$ cat src/rtl/bus_arbiter_rr.sv
// Round-robin arbiter for the 4-input select_bus mux: one owner at a time,
// tenure capped at MAX_HOLD cycles, one dead cycle between successive owners.
module bus_arbiter_rr #(
    parameter int MAX_HOLD = 8
) (
    input  logic       clk,
    input  logic       rst,
    input  logic [3:0] req,
    output logic [3:0] gnt,
    output logic [1:0] sel,
    output logic       enable,
    output logic       timeout,
    output logic       busy
);
    localparam int CW = $clog2(MAX_HOLD + 1);

    typedef enum logic [1:0] {
        ST_IDLE,
        ST_GRANT,
        ST_TURN
    } state_t;

    state_t        r_state;
    state_t        w_state_next;
    logic [3:0]    r_gnt;
    logic [3:0]    w_gnt_next;
    logic [1:0]    r_sel;
    logic [1:0]    w_sel_next;
    logic          r_enable;
    logic          w_enable_next;
    logic          r_timeout;
    logic          w_timeout_next;
    logic          r_busy;
    logic          w_busy_next;
    logic [CW-1:0] r_hold_cnt;
    logic [CW-1:0] w_hold_cnt_next;
    logic [1:0]    r_last_owner;
    logic [1:0]    w_last_owner_next;

    logic          w_any;
    logic [1:0]    w_win;
    logic [1:0]    w_idx;

    // Scan from last_owner+1 upward; iterating the nearest candidate last lets it win.
    always_comb begin
        w_any = |req;
        w_win = 2'd0;
        w_idx = 2'd0;
        for (int i = 4; i >= 1; i--) begin
            w_idx = r_last_owner + 2'(i);
            if (req[w_idx]) begin
                w_win = w_idx;
            end
        end
    end

    always_comb begin
        w_state_next      = r_state;
        w_gnt_next        = r_gnt;
        w_sel_next        = r_sel;
        w_enable_next     = r_enable;
        w_timeout_next    = 1'b0;
        w_busy_next       = r_busy;
        w_hold_cnt_next   = r_hold_cnt;
        w_last_owner_next = r_last_owner;

        case (r_state)
            ST_GRANT: begin
                if (req[r_sel] && (r_hold_cnt < CW'(MAX_HOLD))) begin
                    w_hold_cnt_next = r_hold_cnt + CW'(1);
                end else begin
                    // Still requesting here means the tenure hit the cap.
                    w_state_next      = ST_TURN;
                    w_gnt_next        = 4'b0000;
                    w_enable_next     = 1'b0;
                    w_busy_next       = 1'b1;
                    w_last_owner_next = r_sel;
                    w_timeout_next    = req[r_sel];
                end
            end
            default: begin
                if (w_any) begin
                    w_state_next    = ST_GRANT;
                    w_gnt_next      = 4'b0001 << w_win;
                    w_sel_next      = w_win;
                    w_enable_next   = 1'b1;
                    w_busy_next     = 1'b1;
                    w_hold_cnt_next = CW'(1);
                end else begin
                    w_state_next  = ST_IDLE;
                    w_gnt_next    = 4'b0000;
                    w_enable_next = 1'b0;
                    w_busy_next   = 1'b0;
                end
            end
        endcase
    end

    always_ff @(posedge clk or posedge rst) begin
        if (rst) begin
            r_state      <= ST_IDLE;
            r_gnt        <= 4'b0000;
            r_sel        <= 2'd0;
            r_enable     <= 1'b0;
            r_timeout    <= 1'b0;
            r_busy       <= 1'b0;
            r_hold_cnt   <= '0;
            r_last_owner <= 2'd3;
        end else begin
            r_state      <= w_state_next;
            r_gnt        <= w_gnt_next;
            r_sel        <= w_sel_next;
            r_enable     <= w_enable_next;
            r_timeout    <= w_timeout_next;
            r_busy       <= w_busy_next;
            r_hold_cnt   <= w_hold_cnt_next;
            r_last_owner <= w_last_owner_next;
        end
    end

    assign gnt     = r_gnt;
    assign sel     = r_sel;
    assign enable  = r_enable;
    assign timeout = r_timeout;
    assign busy    = r_busy;

endmodule

$ cat config.mk
export PLATFORM = asap7
export DESIGN_NAME = bus_arbiter_rr
export DESIGN_NICKNAME = d
export VERILOG_FILES = /design/src/rtl/bus_arbiter_rr.sv
export SDC_FILE = /design/constraint.sdc
export NUM_CORES = 1
export LEC_CHECK = 0
export BUFFER_PORTS_ARGS = -buffer_cell BUFx4_ASAP7_75t_R
export CORE_MARGIN = 1.5
export CORE_UTILIZATION = 55
export CORNER = BC
export DETAILED_ROUTE_END_ITERATION = 10
export GPL_TIMING_DRIVEN = 1
export HOLD_SLACK_MARGIN = 6.0
export PLACE_DENSITY = 0.78
export SYNTH_ARGS = -nofsm -noshare
export SYNTH_HDL_FRONTEND = slang
export SYNTH_SLANG_ARGS = --single-unit
$ cat constraint.sdc
# times in ps, capacitances in fF
create_clock -name clk -period 180 [get_ports clk]
set_input_delay 27 -clock clk [delete_from_list [all_inputs] [get_ports clk]]
set_output_delay 27 -clock clk [all_outputs]
set_load 1 [all_outputs]
# Word-level counts from Yosys, hierarchy flattened
# Cells that the tools add are included.
# Widths: inputs -> output; s select.
dict set report totals {
  ff_bits 17
  inputBits 6
}
dict set report classes {
  addsub 4
  n_reduce_logical 6
  n_shift 1
  n_mux 30
  bitwise_logic 2
  n_lt_le_gt_ge 6
  n_eq_ne 3
}
# operator count
set ops {}
lappend ops {{$mux 4} 6}
lappend ops {{$lt 2x3->1 const B} 5}
lappend ops {{$mux 1} 13}
lappend ops {{$mux 2} 6}
lappend ops {{$bmux 1 s2} 5}
lappend ops {{$reduce_and 2->1} 3}
lappend ops {{$add 2x2->2 const B} 2}
lappend ops {{$add 4x1->4 const B} 1}
lappend ops {{$lt 4x4->1 const B} 1}
lappend ops {{$ne 2x2->1 const B} 2}
lappend ops {{$reduce_or 4->1} 1}
lappend ops {{$shl 1x2->4 const A} 1}
lappend ops {{$add 2x1->2 const B} 1}
lappend ops {{$eq 2x1->1 const B} 1}
lappend ops {{$not 1->1} 2}
lappend ops {{$reduce_bool 2->1} 1}
lappend ops {{$logic_and 1x1->1} 1}

# Depth between registers and ports, before layout
# Gate-level depths: netlist of run 1.
dict set report depth {
  depth_word 9
  mapped_depth 5
}

# Worst setup path before layout of run 1
# OpenSTA, ideal clock, no wires.
dict set report synth_path {
  kind {register to register}
  startpoint {register r_sel[0] (netlist: sel[0])}
  endpoint {register r_hold_cnt[1]}
  setup_slack_ps 19.3
  synth_period_minus_slack_ps 160.7
  path_stages_with_launch 5
  setup_time_ps 14.9
  path_buffers 0
  arrival_ps 145.8
  cell_sequence {DFFASRHQNx1 > INVx2 > AO211x2 > AND4x1 > AO221x1}
}
dict set report synth_between {
  elab_chain_len 5
}
# item line_no
set synth_rtl {}
lappend synth_rtl {{start: declaration} 27} ;# logic [1:0] r_sel;
lappend synth_rtl {{start signal: assignment} 112} ;# r_sel <= w_sel_next;
lappend synth_rtl {{$bmux 1 s2} 69} ;# if (req[r_sel] && (r_hold_cnt < CW'(MAX_HOLD))) begin
lappend synth_rtl {{$mux 1 (implied by the code)} 69}
lappend synth_rtl {{$logic_and 1x1->1} 69}
lappend synth_rtl {{$ne 2x2->1 (no line)} n/a}
lappend synth_rtl {{$reduce_and 2->1 (no line)} n/a}
lappend synth_rtl {{end signal: assignment} 116} ;# r_hold_cnt <= w_hold_cnt_next;
lappend synth_rtl {{end: declaration} 35} ;# logic [CW-1:0] r_hold_cnt;
# Every way passes these cells. The select of a mux whose other input is x is not followed.
# A chain may end at the register's enable or synchronous reset.

# Final worst setup path of run 1
dict set report layout_path {
  startpoint {register r_sel[0] (netlist: sel[0])}
  endpoint {register r_gnt[2] (netlist: gnt[2])}
}
dict set report layout_between {
  elab_chain_len 4
}
# item line_no
set layout_rtl {}
lappend layout_rtl {{$bmux 1 s2} 69}
lappend layout_rtl {{$mux 1 (implied by the code)} 69}
lappend layout_rtl {{$logic_and 1x1->1} 69}
lappend layout_rtl {{$ne 2x2->1 (no line)} n/a}
lappend layout_rtl {{end signal: assignment} 111} ;# r_gnt <= w_gnt_next;
lappend layout_rtl {{end: declaration} 25} ;# logic [3:0] r_gnt;
# Every way passes these cells. The select of a mux whose other input is x is not followed.

==> reports/qor.txt, run 1 <==
status = finished clean
vias in the first global route = 969
Arrival @ worst endpoint = 193 ps
routed wire length = 245 um
vias = 1042
sequential share of the synthesized area = 42.49%
Area Overhead vs Synth = 23.90%
Synth Flop Type = DFFASRHQNx1
Global Route Usage Sum = 4.914%
cts repair resizes = 0
DRT Pass-1 Iters = 2
Final Hold Viols = 0
DRC violations left = 0
grt total ovfl = 0
max-slew violation count = 0
Clock transition at path regs = 21 ps
Sw Ratio = 40.80%
CP required = 199 ps
wire length of the first global-routing pass = 424 um
synthesized area per cell = 0.1457 um^2
clk buf depth = 2
Max Cap Viol = 0
nets = 138
Diodes inserted = 0
part of the power in the clock network = 11.3%
placed cell area = 17.29 um^2
num ports = 15
gate count after technology mapping = 98
CTS buffer count = 3
GP Congestion = 0.4982
DR WL/cell = 1.467 um
min Tclk post-route = 174.4 ps
synthesized area = 14.27 um^2
Synth Register Bits = 16
Die Y = 8.094 um
slew at the pin closest to its max-slew limit = 101.2 ps
Pleak = 7.892 nW
Worst path slowest cell = DFFASRHQNx1
worst vdd rail ir drop = 16.41 mV
CTS tree = built
DP HPWL = 200.2 um
crit path from = sel[0]
fraction of registers with async set/reset = 100.0%
crit-path cells = INVx2 -> AO211x2 -> AND3x1 -> AO32x1
Power per Cell Area = 44640 mW/mm^2
critical path class = reg2reg
Worst setup SP type = flip-flop
Flop pwr share = 32.6%
Pint = 0.0004673 W
Die W = 8.094 um
# hold bufs at CTS = 0
Slew HR = 68.38%
f_max = 5734 MHz
FF-to-FF Start = sel[0]
DIE AREA = 65.51 um^2
Core ar. = 24.67 um^2
DRT iter0 DRCs = 22
RSZ-0062 raised after global routing = false
H-Tree Depth = 1
root buffer cell = BUFx2
Comb power frac = 56.2%
CP Max Fanout = 6
vias per cell = 6.240
library cells used by synthesis = 29
Worst Clk Skew = 2.642 ps
kind of end point of the critical path = flip-flop
Layout Utilization = 71.69%
number of post-CTS setup repair buffers = 0
port bufs = 14
post-route ant nets = 0
sw power = 0.0003221 W
Initial Util = 57.86%
setup violators final = 0
Fillers = 121
Largest stage delay, worst path = 57 ps
Worst-Skew Late Latency = 32 ps
period utilization = 96.88%
largest net degree at the start of global routing = 17
row count = 18
design area = 17.69 um^2
Hold WC Path Type = in2async
Synthesis Warnings = 1
Setup TNS Final = 0 ps
buffer and inverter count on the worst path = 1
cell family with most CP delay = flip-flops
fraction of layout cells with a size suffix above 1 = 31.30%
clock sinks = 16
cell usage after synthesis, types with 2 or more instances:
cell          n  area share (%)
INVx1        20             6.1
DFFASRHQNx1  16              42
AND2x2        6             3.7
AND3x1        5             3.1
AO21x1        4             2.5
AO32x1        4             3.3
OR3x1         4             2.5
AND4x1        3             2.1
AO211x2       3             4.9
AOI211x1      3             3.7
AOI21x1       3             2.5
NAND2x1       3             1.8
OA211x2       3             2.5
OA21x2        3             2.1
AO221x1       2             2.0
BUFx6f        2             2.0
INVx2         2            0.82
cell type report:
| type | count | area, um^2 | area share, % |
|---|---|---|---|
| inverters | 22 | 0.9914 | 5.606 |
| clock buffers | 4 | 0.3937 | 2.226 |
| multi-input cells | 57 | 6.882 | 38.91 |
| well taps | 36 | 1.050 | 5.936 |
| tie cells | 16 | 0.6998 | 3.957 |
| flip-flops and latches | 16 | 6.065 | 34.30 |
| repair buffers | 16 | 1.604 | 9.068 |
per-layer routing:
layer / global-route usage, % / up-vias / routed length, um
M1: - / 400 / -
M2: 10.32 / 574 / 94
M3: 10.16 / 56 / 125
M4: 1.722 / 12 / 19
M5: 1.625 / 0 / 6
M6: 0 / 0 / 0
M7: 0 / - / 0
power groups by stage:
stage          Combinational (W)  Sequential (W)   Clock, W
2_1_floorplan           0.000344        0.000255          0
3_3_place_gp            0.000440        0.000260          0
3_5_place_dp            0.000442        0.000261          0
4_1_cts                 0.000444        0.000256  0.0000901
5_1_grt                 0.000466        0.000259  0.0000951
6_report                0.000443        0.000257  0.0000888
registers in the layout, summed over array words and instances, names as in the netlist:
register	cells
busy	1
r_hold_cnt	4
r_state	2
timeout	1
gnt	4
r_last_owner	2
sel	2
cells in the final DEF (no fill, tap or decap), drive strengths merged, types with 2 or more instances in the layout:
cell type,netlist,layout
INV,22,22
BUF,2,20
DFFASRHQN,16,16
TIEHI,1,16
AND2,6,6
AND3,5,5
AO21,4,4
OR3,4,4
AO32,4,4
NAND2,3,3
OA21,3,3
OA211,3,3
AO211,3,3
AOI211,3,3
AND4,3,3
AOI21,3,3
AO221,3,3
OR4,2,2
worst register-to-register path, stage by stage (launching register included):
cell         delay, ps
DFFASRHQNx1         57
INVx2               22
AO211x2             31
AND3x1              28
AO32x1              23
worst paths after layout:
check                           slack, ps  cells after the start         endpoint
worst max register to register          6                      4           gnt[2]
max in group asynchronous             116                      2  r_last_owner[1]
min in group clk                       34                      4  r_last_owner[1]
worst min-delay path                   20                      2           gnt[0]
worst min register to register         46                      2           gnt[3]
worst max-delay path                    6                      4           gnt[2]
through the flow:
| step | hold slack [ps] | worst slack, ps | power (W) | instances |
|---|---|---|---|---|
| 5_1_grt | 20.90 | 0.8067 | 0.0008200 | 167 |
| 3_5_place_dp | 46.35 | 11.06 | 0.0007030 | 163 |
| 2_1_floorplan | 34.91 | 19.27 | 0.0005992 | 113 |
| 4_1_cts | 20.50 | 6.980 | 0.0007907 | 167 |
| 3_3_place_gp | 46.15 | 12.34 | 0.0006991 | 163 |
| 6_report | 19.52 | 5.616 | 0.0007894 | 167 |
logic make-up after synthesis:
| group | count (synthesis) | share of synthesized area (%) |
|---|---|---|
| flip-flops | 16 | 42.49 |
| AO/OA/AOI/OAI | 33 | 32.89 |
| buffers and inverters | 24 | 8.989 |
| AND/OR/NAND/NOR | 24 | 15.32 |
| other | 1 | 0.3064 |
Note: power is estimated with default switching activity, not from simulation.
==> inputs of run 2 (changes only) <==
- CORE_UTILIZATION: 55 -> 39
- PLACE_DENSITY: 0.78 -> unset
==> run 2 against run 1 <==
Compared with the run above:
- non-clock buffer count up 2
- total power is 2.7% lower
- core utilization fell by 19 points
- combinational power grew 2%
- routed wire length is 7.8% higher
- global-route usage fell by 0.64 points
- setup slack better by 4.7 ps
- sequential power down 2%
- critical path depth did not move
- clock skew fell by 0.23 ps
- critical endpoint is now r_hold_cnt[1]
- largest power group unchanged
==> reports/qor.txt, run 2 (same netlist as run 1, synthesis figures left out) <==
flop2flop setup slack = 10 ps (+5 ps)
GRT Max-Usage Layer = M2
H-Tree Depth = 1 (unchanged)
M4 Usage GRT = 2.053% (+0.33 points)
min Tclk post-route = 169.6 ps (-4.745 ps)
Worst path slowest cell = DFFASRHQNx1
cell family with most CP delay = flip-flops
cts repair resizes = 0 (unchanged)
GP Congestion = 0.4754 (-4.6%)
RSZ-0062 raised after global routing = false
buffer and inverter count on the worst path = 1 (unchanged)
WL M4 = 23 um (+21%)
max-slew violation count = 0 (unchanged)
Pleak = 7.871 nW (-0.27%)
M3 WL post-DR = 127 um (+1.6%)
Area Overhead vs Synth = 25.13%
Largest stage delay, worst path = 56 ps (about the same)
setup violators final = 0 (unchanged)
clock sinks = 16 (unchanged)
Worst Clk Skew = 2.415 ps (-0.2272 ps)
DR WL/cell = 1.517 um (+3.4%)
FF-to-FF Start = sel[0]
Non-Filler Instances = 174 (+4.2%)
Final Hold Viols = 0 (unchanged)
CP Max Fanout = 6 (unchanged)
fraction of layout cells with a size suffix above 1 = 31.82% (+0.52 points)
Clock transition at path regs = 20 ps (about the same)
root buffer cell = BUFx2
Worst-Skew Late Latency = 32 ps (about the same)
crit-path cells = INVx2 -> AO211x2 -> AND4x1 -> AO221x1
num ports = 15 (unchanged)
CTS tree = built
Worst Setup Slack, final = 10.36 ps (+4.745 ps)
kind of end point of the critical path = flip-flop
vias in the first global route = 930 (-4.0%)
critical path class = reg2reg
Die W = 9.049 um (+12%)
Initial Util = 42.00% (-16 points)
commonest non-fill, non-tap cells in the layout = INVx1 (20), DFFASRHQNx1 (16), TIEHIx1 (16), BUFx4 (14), AND2x2 (6)
worst hold margin = 20.39 ps (+0.8749 ps)
CP required = 199 ps (about the same)
slew at the pin closest to its max-slew limit = 101.3 ps (+0.1212 ps)
Power per Cell Area = 43010 mW/mm^2 (-3.6%)
CTS buffer count = 3 (unchanged)
Worst path depth = 4 (unchanged)
wire length of the first global-routing pass = 433 um (+2.1%)
crit path from = sel[0]
DRT Pass-1 Iters = 4 (+2)
CP Capture Point = r_hold_cnt[1]
grt M3 use = 8.208% (-2.0 points)
Die Y = 9.049 um (+12%)
GR Layer Usage M2 = 9.141% (-1.2 points)
DRC violations left = 0 (unchanged)
vias per cell = 5.914 (-5.2%)
f_max = 5895 MHz (+2.8%)
Slew HR = 68.34% (about the same)
Setup TNS Final = 0 ps (unchanged)
DP Worst Slack = 14.98 ps (+3.918 ps)
placed cells = 171 (+4.9%)
r2r worst-path depth = 4 (unchanged)
post-route ant nets = 0 (unchanged)
DIE AREA = 81.88 um^2 (+25%)
routed wire length = 264 um (+7.8%)
Hold WC Path Type = in2async
worst reg2reg path endpoint = r_hold_cnt[1]
worst vdd rail ir drop = 9.351 mV (-43%)
Max Cap Viol = 0 (unchanged)
most common cell after layout, fill and taps aside = INVx1
status = finished clean
largest net degree at the start of global routing = 17 (unchanged)
DRT M2 WL = 106 um (+13%)
Global Route Usage Sum = 4.270% (-0.64 points)
DRT iter0 DRCs = 31 (+41%)
Diodes inserted = 0 (unchanged)
nets = 140 (+1.4%)
number of post-CTS setup repair buffers = 0 (unchanged)
DP HPWL = 215.1 um (+7.4%)
Worst setup SP type = flip-flop
Arrival @ worst endpoint = 189 ps (-5 ps)
port bufs = 14 (unchanged)
vias = 1029 (-1.2%)
clk buf depth = 2 (unchanged)
grt total ovfl = 0 (unchanged)
Core ar. = 33.99 um^2 (+38%)
# hold bufs at CTS = 0 (unchanged)
row count = 21 (+3)
period utilization = 94.24% (-2.6 points)
[run 2: final cells by class]
type | instances | area [um^2]
sequential | 16 | 6.065
multi-input combinational | 57 | 6.882
inverter | 22 | 0.9914
timing repair buffer | 18 | 1.779
clock buffer | 3 | 0.2187
tap | 42 | 1.225
fill | 194 | 16.13
tie | 16 | 0.6998
[run 2: stage by stage]
stage | power [W] | instance area (um^2) | util (%)
detailed placement | 0.0007105 | 17.64 | 51.91
floorplan | 0.0005992 | 14.93 | -
global route | 0.0007994 | 17.86 | 52.55
global placement | 0.0007094 | 17.64 | 51.91
finish | 0.0007681 | 17.86 | 52.55
CTS | 0.0007714 | 17.86 | 52.55
[run 2: power by group]
group	internal [W]	total [W]	switching, W
registers	0.000201	0.000253	0.0000526
logic	0.000226	0.000452	0.000226
clock network	0.0000228	0.0000632	0.0000405
[run 2: worst min-delay path by stage]
stage / start / endpoint / slack, ps / depth (start not counted)
final: rst / gnt[3] / 20 / 2
after global routing: rst / gnt[3] / 22 / 2
after CTS: rst / gnt[3] / 22 / 2
after detailed placement: gnt[1] / gnt[1] / 47 / 2
after global placement: gnt[2] / gnt[2] / 46 / 2
after floorplan: rst / busy / 35 / 1
[run 2: worst reg2reg max path, stage by stage (launching register included)]
cell and delay (ps):
DFFASRHQNx1 56, INVx2 21, AO211x2 30, AND4x1 28, AO221x1 22
[run 2: per-layer routing]
metal / share of wire [%] / up-vias
M5: 2.7 / 0
M4: 8.7 / 9
M2: 40 / 573
M3: 48 / 44
M1: - / 403
M6: 0 / 0
M7: 0 / -
==> inputs of run 3 (changes only) <==
- RECOVER_POWER: unset -> 100
- clock period: 180 -> 210 ps (I/O delays scaled with it)
==> run 3 against run 2 <==
Compared with the run above:
- cell area decreased by 0.73%
- clock power increased by 22%
- die area unchanged
- critical path type unchanged
- largest power group unchanged
==> reports/qor.txt, run 3 (same netlist as run 1, synthesis figures left out) <==
status = finished clean
Area Overhead vs Synth = 24.21%
wire length of the first global-routing pass = 445 um (+2.8%)
DRT Pass-1 Iters = 3 (-1)
design area = 17.73 um^2 (-0.73%)
Pleak = 7.645 nW (-2.9%)
vias in the first global route = 969 (+4.2%)
root buffer cell = BUFx2
placed cell area = 17.38 um^2 (-1.5%)
Arrival @ worst endpoint = 200 ps (+11 ps)
Setup TNS Final = 0 ps (unchanged)
grt total ovfl = 0 (unchanged)
routed wire length = 271 um (+2.7%)
Power per Cell Area = 37780 mW/mm^2 (-12%)
DIE AREA = 81.88 um^2 (unchanged)
Max Cap Viol = 0 (unchanged)
Worst-Skew Late Latency = 32 ps (about the same)
port bufs = 14 (unchanged)
vias = 1021 (-0.78%)
Worst Clk Skew = 2.548 ps (+0.1338 ps)
Pint = 0.0003964 W (-12%)
CTS tree = built
cts repair resizes = 0 (unchanged)
fraction of layout cells with a size suffix above 1 = 29.23% (-2.6 points)
clock sinks = 16 (unchanged)
sw power = 0.0002734 W (-14%)
most common cell after layout, fill and taps aside = INVx1
critical path class = reg2reg
DR WL/cell = 1.576 um (+3.8%)
period utilization = 86.04% (-8.2 points)
post-route ant nets = 0 (unchanged)
# hold bufs at CTS = 0 (unchanged)
Global Route Usage Sum = 4.361% (+0.090 points)
Diodes inserted = 0 (unchanged)
kind of end point of the critical path = flip-flop
Worst setup SP type = flip-flop
number of post-CTS setup repair buffers = 0 (unchanged)
Flop pwr share = 32.7% (-0.3 points)
f_max = 5535 MHz (-6.1%)
DP HPWL = 219.8 um (+2.2%)
Core ar. = 33.99 um^2 (unchanged)
vias per cell = 5.936 (+0.38%)
RSZ-0062 raised after global routing = false
min Tclk post-route = 180.7 ps (+11.04 ps)
H-Tree Depth = 1 (unchanged)
CP required = 229 ps (+30 ps)
worst hold margin = 25.07 ps (+4.677 ps)
num ports = 15 (unchanged)
Die Y = 9.049 um (unchanged)
CTS buffer count = 3 (unchanged)
GP Congestion = 0.4763 (+0.19%)
row count = 21 (unchanged)
Clock transition at path regs = 21 ps (about the same)
Comb power frac = 55.8% (-3.0 points)
DRT iter0 DRCs = 31 (unchanged)
clk buf depth = 2 (unchanged)
part of the power in the clock network = 11.5% (+3.3 points)
Die W = 9.049 um (unchanged)
CP Max Fanout = 6 (unchanged)
Hold WC Path Type = in2async
Sw Ratio = 40.82% (-0.72 points)
DRC violations left = 0 (unchanged)
commonest non-fill, non-tap cells in the layout = INVx1 (22), DFFASRHQNx1 (16), TIEHIx1 (16), BUFx4 (14), AND2x2 (6)
nets = 137 (-2.1%)
max-slew violation count = 0 (unchanged)
Slew HR = 83.17% (+15 points)
Final Hold Viols = 0 (unchanged)
worst vdd rail ir drop = 6.824 mV (-27%)
Power Total = 0.0006698 W (-13%)
slew at the pin closest to its max-slew limit = 53.85 ps (-47.46 ps)
setup violators final = 0 (unchanged)
Initial Util = 42.00% (unchanged)
largest net degree at the start of global routing = 17 (unchanged)
run 3: through the flow:
step | util (%) | instances | setup slack, ps
CTS | 52.30 | 172 | 39.93
global placement | 51.14 | 168 | 37.59
global route | 52.17 | 172 | 26.63
finish | 52.17 | 172 | 29.33
detailed placement | 51.14 | 168 | 37.99
floorplan | - | 113 | 49.27
run 3: worst paths after layout:
path	from	endpoint	slack [ps]	cells past startpoint
setup / recovery	sel[0]	gnt[2]	29	4
hold / removal	rst	sel[1]	25	3
setup reg to reg	sel[0]	gnt[2]	29	4
hold reg to reg	gnt[1]	gnt[1]	46	2
max in group asynchronous	rst	r_last_owner[0]	155	3
min in group clk	req[1]	r_last_owner[1]	38	4
run 3: final cells by class:
cell class                 count  area (um^2)
clock buffer                   4       0.3937
inverter                      22       0.9623
sequential                    16        6.065
multi-input combinational     57        6.882
tie                           16       0.6998
fill                         186        16.26
tap                           42        1.225
timing repair buffer          15        1.502
run 3: power groups by stage:
stage	clock network (W)	logic (W)	registers (W)
floorplan	0	0.000295	0.000218
global placement	0	0.000373	0.000224
detailed placement	0	0.000376	0.000226
CTS	0.0000784	0.000377	0.000222
global route	0.0000814	0.000392	0.000223
finish	0.0000768	0.000374	0.000219
run 3: metal layers:
metal | GRT usage, % | wire, um
M4 | 2.002 | 25
M3 | 8.247 | 128
M6 | 0 | 0
M5 | 1.438 | 7
M2 | 9.747 | 110
M7 | 0 | 0
run 3: worst max-delay path, cell delays in order, from the launching register on:
cell and delay, ps:
DFFASRHQNx1 54, INVx1 28, AO211x2 34, AND3x1 27, AO32x1 23
